### config.mk
export PLATFORM = asap7
export DESIGN_NAME = stopwatch_counter
export DESIGN_NICKNAME = d
export VERILOG_FILES = /design/src/rtl/stopwatch_counter.sv
export SDC_FILE = /design/constraint.sdc
export NUM_CORES = 1
export LEC_CHECK = 0
export BUFFER_PORTS_ARGS = -buffer_cell BUFx2_ASAP7_75t_R
export CAP_MARGIN = 0
export CORE_UTILIZATION = 47
export CORNER = WC
export CTS_CLUSTER_SIZE = 8
export DETAILED_ROUTE_END_ITERATION = 16
export PLACE_DENSITY = 0.71
export SETUP_SLACK_MARGIN = 50.0
export SKIP_LAST_GASP = 1
export SLEW_MARGIN = 15
export SYNTH_ARGS = -nofsm -noshare
export SYNTH_HDL_FRONTEND = slang
export SYNTH_SLANG_ARGS = --single-unit
### constraint.sdc
# times in ps, capacitances in fF
create_clock -name clk_in -period 475 [get_ports clk_in]
set_input_delay 47.5 -clock clk_in [delete_from_list [all_inputs] [get_ports clk_in]]
set_output_delay 47.5 -clock clk_in [all_outputs]
set_load 5 [all_outputs]
### src/rtl/stopwatch_counter.sv
// BCD mm:ss.cc stopwatch clocked at 1 MHz, advanced by synchronised rising edges of clk_100.
// Optional lap-freeze display is enabled by defining SW_LAP_EN.
module stopwatch_counter #(
    parameter int unsigned MINUTES_MAX = 59,
    parameter int unsigned SYNC_STAGES = 2
) (
    input  logic        clk_in,
    input  logic        res,
    input  logic        clk_100,
    input  logic        btn_start_stop,
    input  logic        btn_clear,
    input  logic        btn_lap,
    output logic [23:0] digits,
    output logic        running,
    output logic        overflow
);

    localparam logic [3:0] MinTMax = 4'(MINUTES_MAX / 10);
    localparam logic [3:0] MinUMax = 4'(MINUTES_MAX % 10);

`ifdef SW_LAP_EN
    typedef enum logic [1:0] {StIdle, StRun, StStop, StLap} state_e;
`else
    typedef enum logic [1:0] {StIdle, StRun, StStop} state_e;
    logic unused_btn_lap;
    assign unused_btn_lap = btn_lap;
`endif

    state_e                   state_q, state_d;
    logic [SYNC_STAGES-1:0]   sync_q;
    logic                     prev_q;
    logic [5:0][3:0]          cnt_q, cnt_d;
    logic [23:0]              digits_q, digits_d;
    logic                     running_q, running_d;
    logic                     overflow_q;
    logic                     tick, counting, clear_zero, wrap;

    assign tick       = sync_q[SYNC_STAGES-1] & ~prev_q;
    assign clear_zero = (state_q == StStop) && btn_clear;

    always_comb begin
        state_d = state_q;
        unique case (state_q)
            StIdle: if (btn_start_stop) state_d = StRun;
            StRun: begin
                if (btn_start_stop) state_d = StStop;
`ifdef SW_LAP_EN
                else if (btn_lap) state_d = StLap;
`endif
            end
            StStop: begin
                if (btn_clear) state_d = StIdle;
                else if (btn_start_stop) state_d = StRun;
            end
`ifdef SW_LAP_EN
            StLap: begin
                if (btn_start_stop) state_d = StStop;
                else if (btn_lap) state_d = StRun;
            end
`endif
            default: state_d = StIdle;
        endcase
    end

    // Counting is gated on the pre-edge state, so a tick on the stop edge still lands.
    always_comb begin
        counting = (state_q == StRun);
`ifdef SW_LAP_EN
        counting = counting || (state_q == StLap);
`endif
        running_d = (state_d == StRun);
`ifdef SW_LAP_EN
        running_d = running_d || (state_d == StLap);
`endif
    end

    always_comb begin
        cnt_d = cnt_q;
        wrap  = 1'b0;
        if (clear_zero) begin
            cnt_d = '0;
        end else if (tick && counting) begin
            if (cnt_q[0] != 4'd9) cnt_d[0] = cnt_q[0] + 4'd1;
            else begin
                cnt_d[0] = 4'd0;
                if (cnt_q[1] != 4'd9) cnt_d[1] = cnt_q[1] + 4'd1;
                else begin
                    cnt_d[1] = 4'd0;
                    if (cnt_q[2] != 4'd9) cnt_d[2] = cnt_q[2] + 4'd1;
                    else begin
                        cnt_d[2] = 4'd0;
                        if (cnt_q[3] != 4'd5) cnt_d[3] = cnt_q[3] + 4'd1;
                        else begin
                            cnt_d[3] = 4'd0;
                            if (cnt_q[5] == MinTMax && cnt_q[4] == MinUMax) begin
                                cnt_d[5] = 4'd0;
                                cnt_d[4] = 4'd0;
                                wrap     = 1'b1;
                            end else if (cnt_q[4] != 4'd9) begin
                                cnt_d[4] = cnt_q[4] + 4'd1;
                            end else begin
                                cnt_d[4] = 4'd0;
                                cnt_d[5] = cnt_q[5] + 4'd1;
                            end
                        end
                    end
                end
            end
        end
    end

    always_comb begin
        digits_d = cnt_d;
`ifdef SW_LAP_EN
        // Entering or staying in LAP holds whatever was on display before this edge.
        if (state_d == StLap) digits_d = digits_q;
`endif
    end

    always_ff @(posedge clk_in) begin
        if (res) begin
            state_q    <= StIdle;
            sync_q     <= '0;
            prev_q     <= 1'b0;
            cnt_q      <= '0;
            digits_q   <= '0;
            running_q  <= 1'b0;
            overflow_q <= 1'b0;
        end else begin
            state_q    <= state_d;
            sync_q     <= {sync_q[SYNC_STAGES-2:0], clk_100};
            prev_q     <= sync_q[SYNC_STAGES-1];
            cnt_q      <= cnt_d;
            digits_q   <= digits_d;
            running_q  <= running_d;
            overflow_q <= wrap;
        end
    end

    assign digits   = digits_q;
    assign running  = running_q;
    assign overflow = overflow_q;

endmodule

# [After elaboration in Yosys (flattened, before gate mapping)]
# Cells that the tools add are included.
[word_totals] output_inout_bits=26 in_bits=6 wordCells=55 regBits=55
[classes] n_addsub=6 n_reduce_logical=5 n_mux=19 eq_ne=10 n_bitwise=3
[op_table] operator="2-to-1 mux 24 bit" count=3
[op_table] operator="adder 4 x 1 -> 4 bit, second input constant" count=6
[op_table] operator="2-to-1 mux 4 bit" count=6
[op_table] operator="2-to-1 mux 20 bit" count=1
[op_table] operator="2-to-1 mux 16 bit" count=1
[op_table] operator="2-to-1 mux 8 bit" count=2
[op_table] operator="!= test 4 bit, second input constant" count=4
[op_table] operator="2-to-1 mux 12 bit" count=1
[op_table] operator="OR reduction 7 bit" count=1
[op_table] operator="2-to-1 mux 2 bit" count=3
[op_table] operator="one-hot mux 2 bit (3 select lines)" count=1
[op_table] operator="equality test 2 x 1 -> 1 bit, second input constant" count=2
[op_table] operator="equality test 4 x 3 -> 1 bit, second input constant" count=1
[op_table] operator="equality test 4 bit, second input constant" count=1
[op_table] operator="!= test 4 x 3 -> 1 bit, second input constant" count=1
[op_table] operator="logical AND 1 bit" count=3
[op_table] operator="equality test 2 bit, second input constant" count=1
[op_table] operator="zero test 2 bit" count=1
[op_table] operator="inverter 1 bit" count=2
[op_table] operator="AND 1 bit" count=1
[op_table] operator="2-to-1 mux 1 bit" count=1

# [Logic depth before layout (Yosys ltp)]
# Gate-level depths: netlist (run 1).
[depth] ltp_word=10 depth_mapped=7 mapped_depth_nobuf=5

# [Worst setup path before layout (run 1)]
# Ideal clock, no wire load.
[synth_path] path_kind="register -> register" startpoint="reg state_q[0]" endpoint="reg digits_q[19], in the netlist digits[19]" arrival_ps=436.8 required_ps=446.7 n_path_buf=1 synth_period_minus_slack_ps=465.1 path_slack_ps=9.9 stages_incl_launch_ff=7 setup_ps=28.3 cell_sequence="DFFHQNx1 -> INVx1 -> AND5x1 -> AND3x1 -> BUFx3 -> AND5x1 -> OA21x2"
[synth_between] elab_chain_cells=5 elab_cells_between_ends=7 cone_classes="eq/ne: 2; mux: 3; reduce/logical: 2"
[synth_rtl] element="start: declaration" line_no="29" source="state_e state_q, state_d;"
[synth_rtl] element="start signal: assignment" line_no="122" source="state_q <= StIdle;"
[synth_rtl] element="start signal: assignment" line_no="130" source="state_q <= state_d;"
[synth_rtl] element="equality test 2 x 1 -> 1 bit" line_no="67" source="counting = (state_q == StRun);"
[synth_rtl] element="logical AND 1 bit" line_no="82" source="end else if (tick && counting) begin"
[synth_rtl] element="2-to-1 mux 24 bit" line_no="82"
[synth_rtl] element="2-to-1 mux 24 bit (*)" line_no="80" source="if (clear_zero) begin"
[synth_rtl] element="2-to-1 mux 24 bit (*)"
[synth_rtl] element="end signal: assignment" line_no="134" source="digits_q <= digits_d;"
[synth_rtl] element="end: declaration" line_no="33" source="logic [23:0] digits_q, digits_d;"
# Mark *: on every way between the ends. The rest lies on a longest branch, timed or not.
# A chain may end at the register's enable or synchronous reset.

# [Final worst setup path (run 1)]
[layout_path] startpoint="reg state_q[1]" endpoint="reg digits_q[8], in the netlist digits[8]"
# The elaborated chain is that of the path after synthesis.

==> metrics.cfg, run 1 <==
[status]
outcome=completed

[cts]
root_buffer=BUFx2
clk_transition_reported_paths_ps=44
cts_buffers=5
cts.path.max_buffers=2
cts_tree=done
cts_max_level=2
cts.sink_count=30
clock_latency_ps=76

[yosys]
synth_area_um2=23.7
synth.most_common_cell=DFFHQNx1
ys_async_sr_fraction_pct=0
synth_area_per_cell_um2=0.121
synth_nets=201
netlist.area_leader.share_pct=36.9
yosysSeqAreaShare_pct=36.9
synth_cell_type_count=28
yosys-top-cells-count=DFFHQNx1 (30), INVx1 (29), AND3x1 (24)
syn-instance-count=195
synth-seq-cells=30
synthFlopType=DFFHQNx1
synth_largest_area_cell=DFFHQNx1
synth_top_cells_by_area=DFFHQNx1 (37%), AND3x1 (8.9%), OA21x2 (6.9%)
ys_warn_count=1

[placed_design]
placed_cells=272
dp_hpwl_um=315
port_buffers=30
gp_congestion=0.519

[critical_path]
startpoint_type=flop
required_ps=530
endpoint=digits[8]
cp_slowest_cell=DFFHQNx1
cp_top_family=simple AND/OR/NAND/NOR gates
setup.worst_path.end_class=flop
crit_cells=6
rr_startpoint=state_q[1]
r2r_cells=6
arrival_ps=472
cp_num_buf_inv=2
critPathMaxFanout=7
r2r-end=digits[8]
worst_path_largest_cell_delay_ps=93
critical_path_class=reg -> reg
r2r_slack_ps=58
crit_chain=INVx2 -> OR5x1 -> BUFx3 -> OR4x1 -> XNOR2x2 -> AND2x2
startpoint=state_q[1]

[timing]
max_slew_margin_pct=62.9
clock-skew-final_ps=7.91
hold_violations=0
tns_ps=0
finalMaxSlewViolations=0
report.final.setup_viol=0
period_needed_ps=417
worstMarginPinSlew_ps=119
period_share_pct=87.8
max_freq_ghz=2.40
rsz0062_at_grt=yes

[layout]
multi_input_area_um2=12.9
fin_cells=285
drive_gt1_share_pct=41.7
antenna_cells=0
regArea_um2=8.75
nFillCells=280
fin_nets=240
areaGrowthSynthToFinish_pct=19.8

[detailed_routing]
via_per_inst=6.46
drt_iter0_markers=36
drt_wl_total_um=441
vias=1841
drcViolationCount=0
drtPass1Iterations=2
post_drt_wl_per_cell_um=1.55
drtAntennaViolNets=0

[power]
irDropWorstVdd_uv=902
powerDensity_mw_per_mm2=3760
total_power_uw=107
p_leak_nw=384

[job]
max_cap_violations=0

[floorplanning]
initial_core_util_pct=50.0
dieWidth_um=9.10
row_count=25
die_h_um=9.10
core_um2=47.4
dieArea_um2=82.8
io_pins=32

[global_route]
grt_pass1_vias=1722
grt_util_all_layers_pct=7.02
grt_max_degree=27
grt_pass1_wl_um=721
grt_overflow=0

[worst_hold_path]
hold_class=in -> reg

## kinds of logic after synthesis
| kind of cell | share of synthesized area (%) |
|---|---|
| AND/OR/NAND/NOR | 32.8 |
| AO/OA/AOI/OAI | 18.0 |
| XOR/XNOR | 2.71 |
| buffers and inverters | 9.60 |
| flip-flops | 36.9 |
## metal layers
layer / wire length (µm) / global-route usage (%) / part of all wire (%)
M3: 221 / 14.2 / 50
M7: 0 / 0 / 0
M2: 171 / 14.2 / 39
M6: 0 / 0 / 0
M5: 15 / 2.58 / 3.4
M4: 34 / 3.18 / 7.7
## worst register-to-register path, delay by kind of cell (launching register included)
family	cells	stage delay (ps)
buf+inv	2	61
simple gates	3	191
xor+xnor	1	54
flops	1	93
## area by class of cell
cell class | count | share of cell area [%]
clock buffer | 8 | 2.67
inverter | 32 | 5.19
multi-input combinational | 123 | 45.3
sequential | 30 | 30.8
tap | 50 | 5.14
timing repair buffer | 42 | 10.9
## worst min-delay path by stage
stage | start | to | slack (ps) | cells after the start
2_1_floorplan | res | prev_q | 40 | 1
6_report | res | prev_q | 7 | 3
5_1_grt | res | sync_q[1] | 0.4 | 3
4_1_cts | res | prev_q | 3 | 3
3_5_place_dp | res | prev_q | 71 | 2
3_3_place_gp | res | prev_q | 71 | 2
## flip-flops by register name (all words and copies together) (netlist names)
signal    flops
state_q       2
sync_q        2
digits       23
prev_q        1
cnt_q         1
overflow      1
## cells in the final DEF, fill, tap and decap left out, drive strengths merged
| cell | synthesis | layout |
|---|---|---|
| DFFHQN | 30 | 30 |
| BUF | 10 | 50 |
| NOR3 | 1 | 1 |
| AND3 | 24 | 24 |
| AO32 | 1 | 1 |
| INV | 32 | 32 |
| OR4 | 4 | 4 |
| OR2 | 2 | 2 |
| OAI21 | 2 | 2 |
| AND2 | 11 | 11 |
| NOR2 | 4 | 4 |
| AO31 | 1 | 1 |
| OA21 | 16 | 16 |
| XNOR2 | 4 | 4 |
| OA211 | 4 | 4 |
| AND5 | 4 | 4 |
| AND4 | 8 | 8 |
| OA31 | 2 | 2 |
| AOI22 | 1 | 1 |
| OR3 | 8 | 8 |
| AO21 | 10 | 10 |
| NAND2 | 7 | 7 |
| NAND3 | 2 | 2 |
| OR5 | 6 | 6 |
| AOI21 | 1 | 1 |
## report_power, final
part / switching, mW / leakage, nW / internal (mW)
sequential: 0.000592 / 76.3 / 0.0592
clock: 0.0200 / 11.8 / 0.0198
combinational: 0.00351 / 296 / 0.00316
total: 0.0241 / 384 / 0.0822
## stage by stage
stage	utilization, %	area [µm²]	hold slack [ps]	setup slack [ps]
2_1_floorplan	-	23.7	40.3	30.8
3_3_place_gp	57.1	27.1	71.5	54.1
3_5_place_dp	57.1	27.1	71.2	51.7
4_1_cts	59.4	28.2	3.47	51.3
5_1_grt	59.9	28.4	0.394	42.1
6_report	59.9	28.4	6.58	58.0
## what timing repair did
| action | 4_1_cts | 5_1_grt |
|---|---|---|
| pin swaps | 0 | 2 |
| endpoints found under the setup margin | 2 | 4 |
| gates cloned | 0 | 0 |
| resized for setup | 3 | 1 |
| hold buffers | 2 | 0 |
| hold endpoints to repair | 3 | 0 |
| setup buffers | 0 | 3 |
(Power assumes the default switching activity.)
==> inputs of run 2 (changes only) <==
--- a/config.mk
+++ b/config.mk
@@ -10,7 +10,6 @@
 export CORE_UTILIZATION = 47
 export CORNER = WC
-export CTS_CLUSTER_SIZE = 8
 export DETAILED_ROUTE_END_ITERATION = 16
-export PLACE_DENSITY = 0.71
+export PLACE_DENSITY = 0.73
 export SETUP_SLACK_MARGIN = 50.0
 export SKIP_LAST_GASP = 1
--- a/constraint.sdc
+++ b/constraint.sdc
@@ -3,3 +3,3 @@
 set_input_delay 47.5 -clock clk_in [delete_from_list [all_inputs] [get_ports clk_in]]
 set_output_delay 47.5 -clock clk_in [all_outputs]
-set_load 5 [all_outputs]
+set_load 2 [all_outputs]
==> run 2 against run 1 <==
Global-route usage down 0.25 points; combinational power is 2% lower; critical path depth down 1; critical endpoint is now digits[18]; highest routed layer unchanged.
==> metrics.cfg, run 2 (same netlist as run 1, synthesis figures left out) <==
[power]
total_power_uw=106  ; was 107 µW
p_sw_uw=23.7  ; was 24.1 µW
seq_power_share_pct=56.3  ; was 56.2%
pwr-share-comb_pct=6.4  ; was 6.5%
irDropWorstVdd_uv=773  ; was 902 µV
p_leak_nw=384  ; about the same
clkPwrFrac_pct=37.3  ; about the same
swShare_pct=22.3  ; was 22.6%
internal_power_uw=82.3  ; was 82.2 µW
powerDensity_mw_per_mm2=3720  ; was 3760 mW/mm²

[timing]
max_freq_ghz=2.40  ; about the same
finalMaxSlewViolations=0  ; unchanged
holdWs_ps=21.9  ; was 6.58 ps
clock-skew-final_ps=7.02  ; was 7.91 ps
hold_violations=0  ; unchanged
report.final.setup_viol=0  ; unchanged
worstMarginPinSlew_ps=117  ; was 119 ps
max_slew_margin_pct=63.5  ; was 62.9%
tns_ps=0  ; unchanged
rsz0062_at_grt=no  ; was yes
period_share_pct=87.9  ; was 87.8%
period_needed_ps=417  ; about the same
layout_setup_ws_ps=57.5  ; was 58.0 ps

[detailed_routing]
drt_wl_total_um=431  ; was 441 µm
post_drt_wl_per_cell_um=1.50  ; was 1.55 µm
wl_m2_um=174  ; was 171 µm
drcViolationCount=0  ; unchanged
wl_m3_um=203  ; was 221 µm
drtPass1Iterations=4  ; was 2
drt_iter0_markers=38  ; was 36
via_per_inst=6.44  ; was 6.46
wl_m4_um=40  ; was 34 µm
vias=1849  ; was 1841
drtAntennaViolNets=0  ; unchanged

[critical_path]
required_ps=548  ; was 530 ps
r2r_slack_ps=58  ; about the same
r2r-end=digits[18]  ; was digits[8]
r2r_cells=5  ; was 6
cp_num_buf_inv=1  ; was 2
crit_chain=INVx2 -> OR5x1 -> OR3x2 -> OR5x1 -> OA211x2  ; was INVx2 -> OR5x1 -> BUFx3 -> OR4x1 -> XNOR2x2 -> AND2x2
rr_startpoint=state_q[1]  ; unchanged
setup.worst_path.end_class=flop  ; unchanged
critPathMaxFanout=6  ; was 7
worst_path_largest_cell_delay_ps=96  ; was 93 ps
critical_path_class=reg -> reg  ; unchanged
arrival_ps=490  ; was 472 ps
crit_cells=5  ; was 6
cp_top_family=simple AND/OR/NAND/NOR gates  ; unchanged
cp_common_cell=OR5x1
cp_slowest_cell=OR5x1  ; was DFFHQNx1
startpoint_type=flop  ; unchanged

[cts]
root_buffer=BUFx2  ; unchanged
cts_max_level=2  ; unchanged
cts.sink_count=30  ; unchanged
cts_buffers=5  ; unchanged
clock_latency_ps=75  ; was 76 ps
cts.path.max_buffers=2  ; unchanged
clk_transition_reported_paths_ps=45  ; was 44 ps
cts_tree=done  ; unchanged

[layout]
largest_reg_flops=23  ; unchanged
final_cell_mix=BUFx2 (49), DFFHQNx1 (30), INVx1 (29)  ; was BUFx2 (46), DFFHQNx1 (30), INVx1 (27)
drive_gt1_share_pct=40.9  ; was 41.7%
final_core_util_pct=60.4  ; was 59.9%
fin_nets=242  ; was 240
fin_cells=287  ; was 285
fin_area_um2=28.6  ; was 28.4 µm²
final_common_cell=BUFx2  ; unchanged
areaGrowthSynthToFinish_pct=20.7  ; was 19.8%
antenna_cells=0  ; unchanged
nFillCells=274  ; was 280

[global_route]
grt_overflow=0  ; unchanged
grt_pass1_vias=1744  ; was 1722
grt_max_degree=23  ; was 27
grt_pass1_wl_um=703  ; was 721 µm
grt_util_all_layers_pct=6.77  ; was 7.02%

[worst_hold_path]
min_to=sync_q[0]  ; was prev_q
holdPathStages=3  ; unchanged
hold_class=in -> reg  ; unchanged
min-delay-start=clk_100  ; was res

[floorplanning]
core_um2=47.4  ; unchanged
io_pins=32  ; unchanged
dieWidth_um=9.10  ; unchanged
row_count=25  ; unchanged
dieArea_um2=82.8  ; unchanged
initial_core_util_pct=50.0  ; unchanged
die_h_um=9.10  ; unchanged

[placed_design]
dpl_cell_area_um2=27.1  ; about the same
placed_cells=273  ; was 272
dp_hpwl_um=320  ; was 315 µm
gp_congestion=0.506  ; was 0.519
pre_cts_ws_ps=29.2  ; was 51.7 ps
port_buffers=30  ; unchanged

[job]
max_cap_violations=0  ; unchanged

[status]
outcome=completed  ; unchanged

[run 2: changes by cell type in the layout (fill, tap and decap cells not counted)]
cell | previous run | this run
BUFx2 | 46 | 49
BUFx3 | 2 | 0
INVx1 | 27 | 29
INVx2 | 5 | 3
AND4x1 | 7 | 8
AND4x2 | 1 | 0
AND5x1 | 4 | 3
AND5x2 | 0 | 1
NAND2x1 | 6 | 7
NAND2x2 | 1 | 0
OR3x2 | 0 | 1
[run 2: timing repair]
| action | 4_1_cts | 5_1_grt |
|---|---|---|
| setup buffers | 1 | 1 |
| resized for setup | 3 | 1 |
| pin swaps | 0 | 2 |
| hold buffers | 2 | 1 |
| cloned | 0 | 1 |
| hold endpoints to repair | 3 | 2 |
| endpoints found under the setup margin | 9 | 3 |
[run 2: worst max path at each step]
stage / start / endpoint / slack, ps
global route: digits[8] / digits[18] / 51
finish: state_q[1] / digits[18] / 58
floorplan: state_q[1] / digits[18] / 31
detailed placement: state_q[0] / digits[18] / 29
CTS: state_q[1] / digits[18] / 54
global placement: state_q[0] / digits[14] / 29
[run 2: layout make-up]
class / count / area (µm²) / area share, %
multi-input combinational: 124 / 13.1 / 45.7
sequential: 30 / 8.75 / 30.6
tap: 50 / 1.46 / 5.10
clock buffer: 8 / 0.758 / 2.65
inverter: 32 / 1.44 / 5.05
timing repair buffer: 43 / 3.13 / 11.0
[run 2: worst reg2reg max path, delay by kind of cell, from the launching register on]
| kind | cells | stage delay, ps |
|---|---|---|
| AND/OR/NAND/NOR | 3 | 244 |
| flip-flops | 1 | 95 |
| buffers and inverters | 1 | 21 |
| AO/OA/AOI/OAI | 1 | 56 |
[run 2: power groups by stage]
stage,combinational [mW],clock [mW],sequential [mW]
after floorplan,0.00424,0,0.0626
after global placement,0.00621,0,0.0624
after detailed placement,0.00627,0,0.0624
after CTS,0.00662,0.0405,0.0599
after global routing,0.00714,0.0423,0.0599
final,0.00679,0.0397,0.0599
[run 2: layer usage]
layer  up-vias  GRT usage [%]  part of all wire (%)
M1         763              -                     -
M2         991           14.1                    40
M3          76           12.8                    47
M4          19           4.11                   9.3
M5           0           2.09                   3.0
M6           0              0                     0
M7           -              0                     0
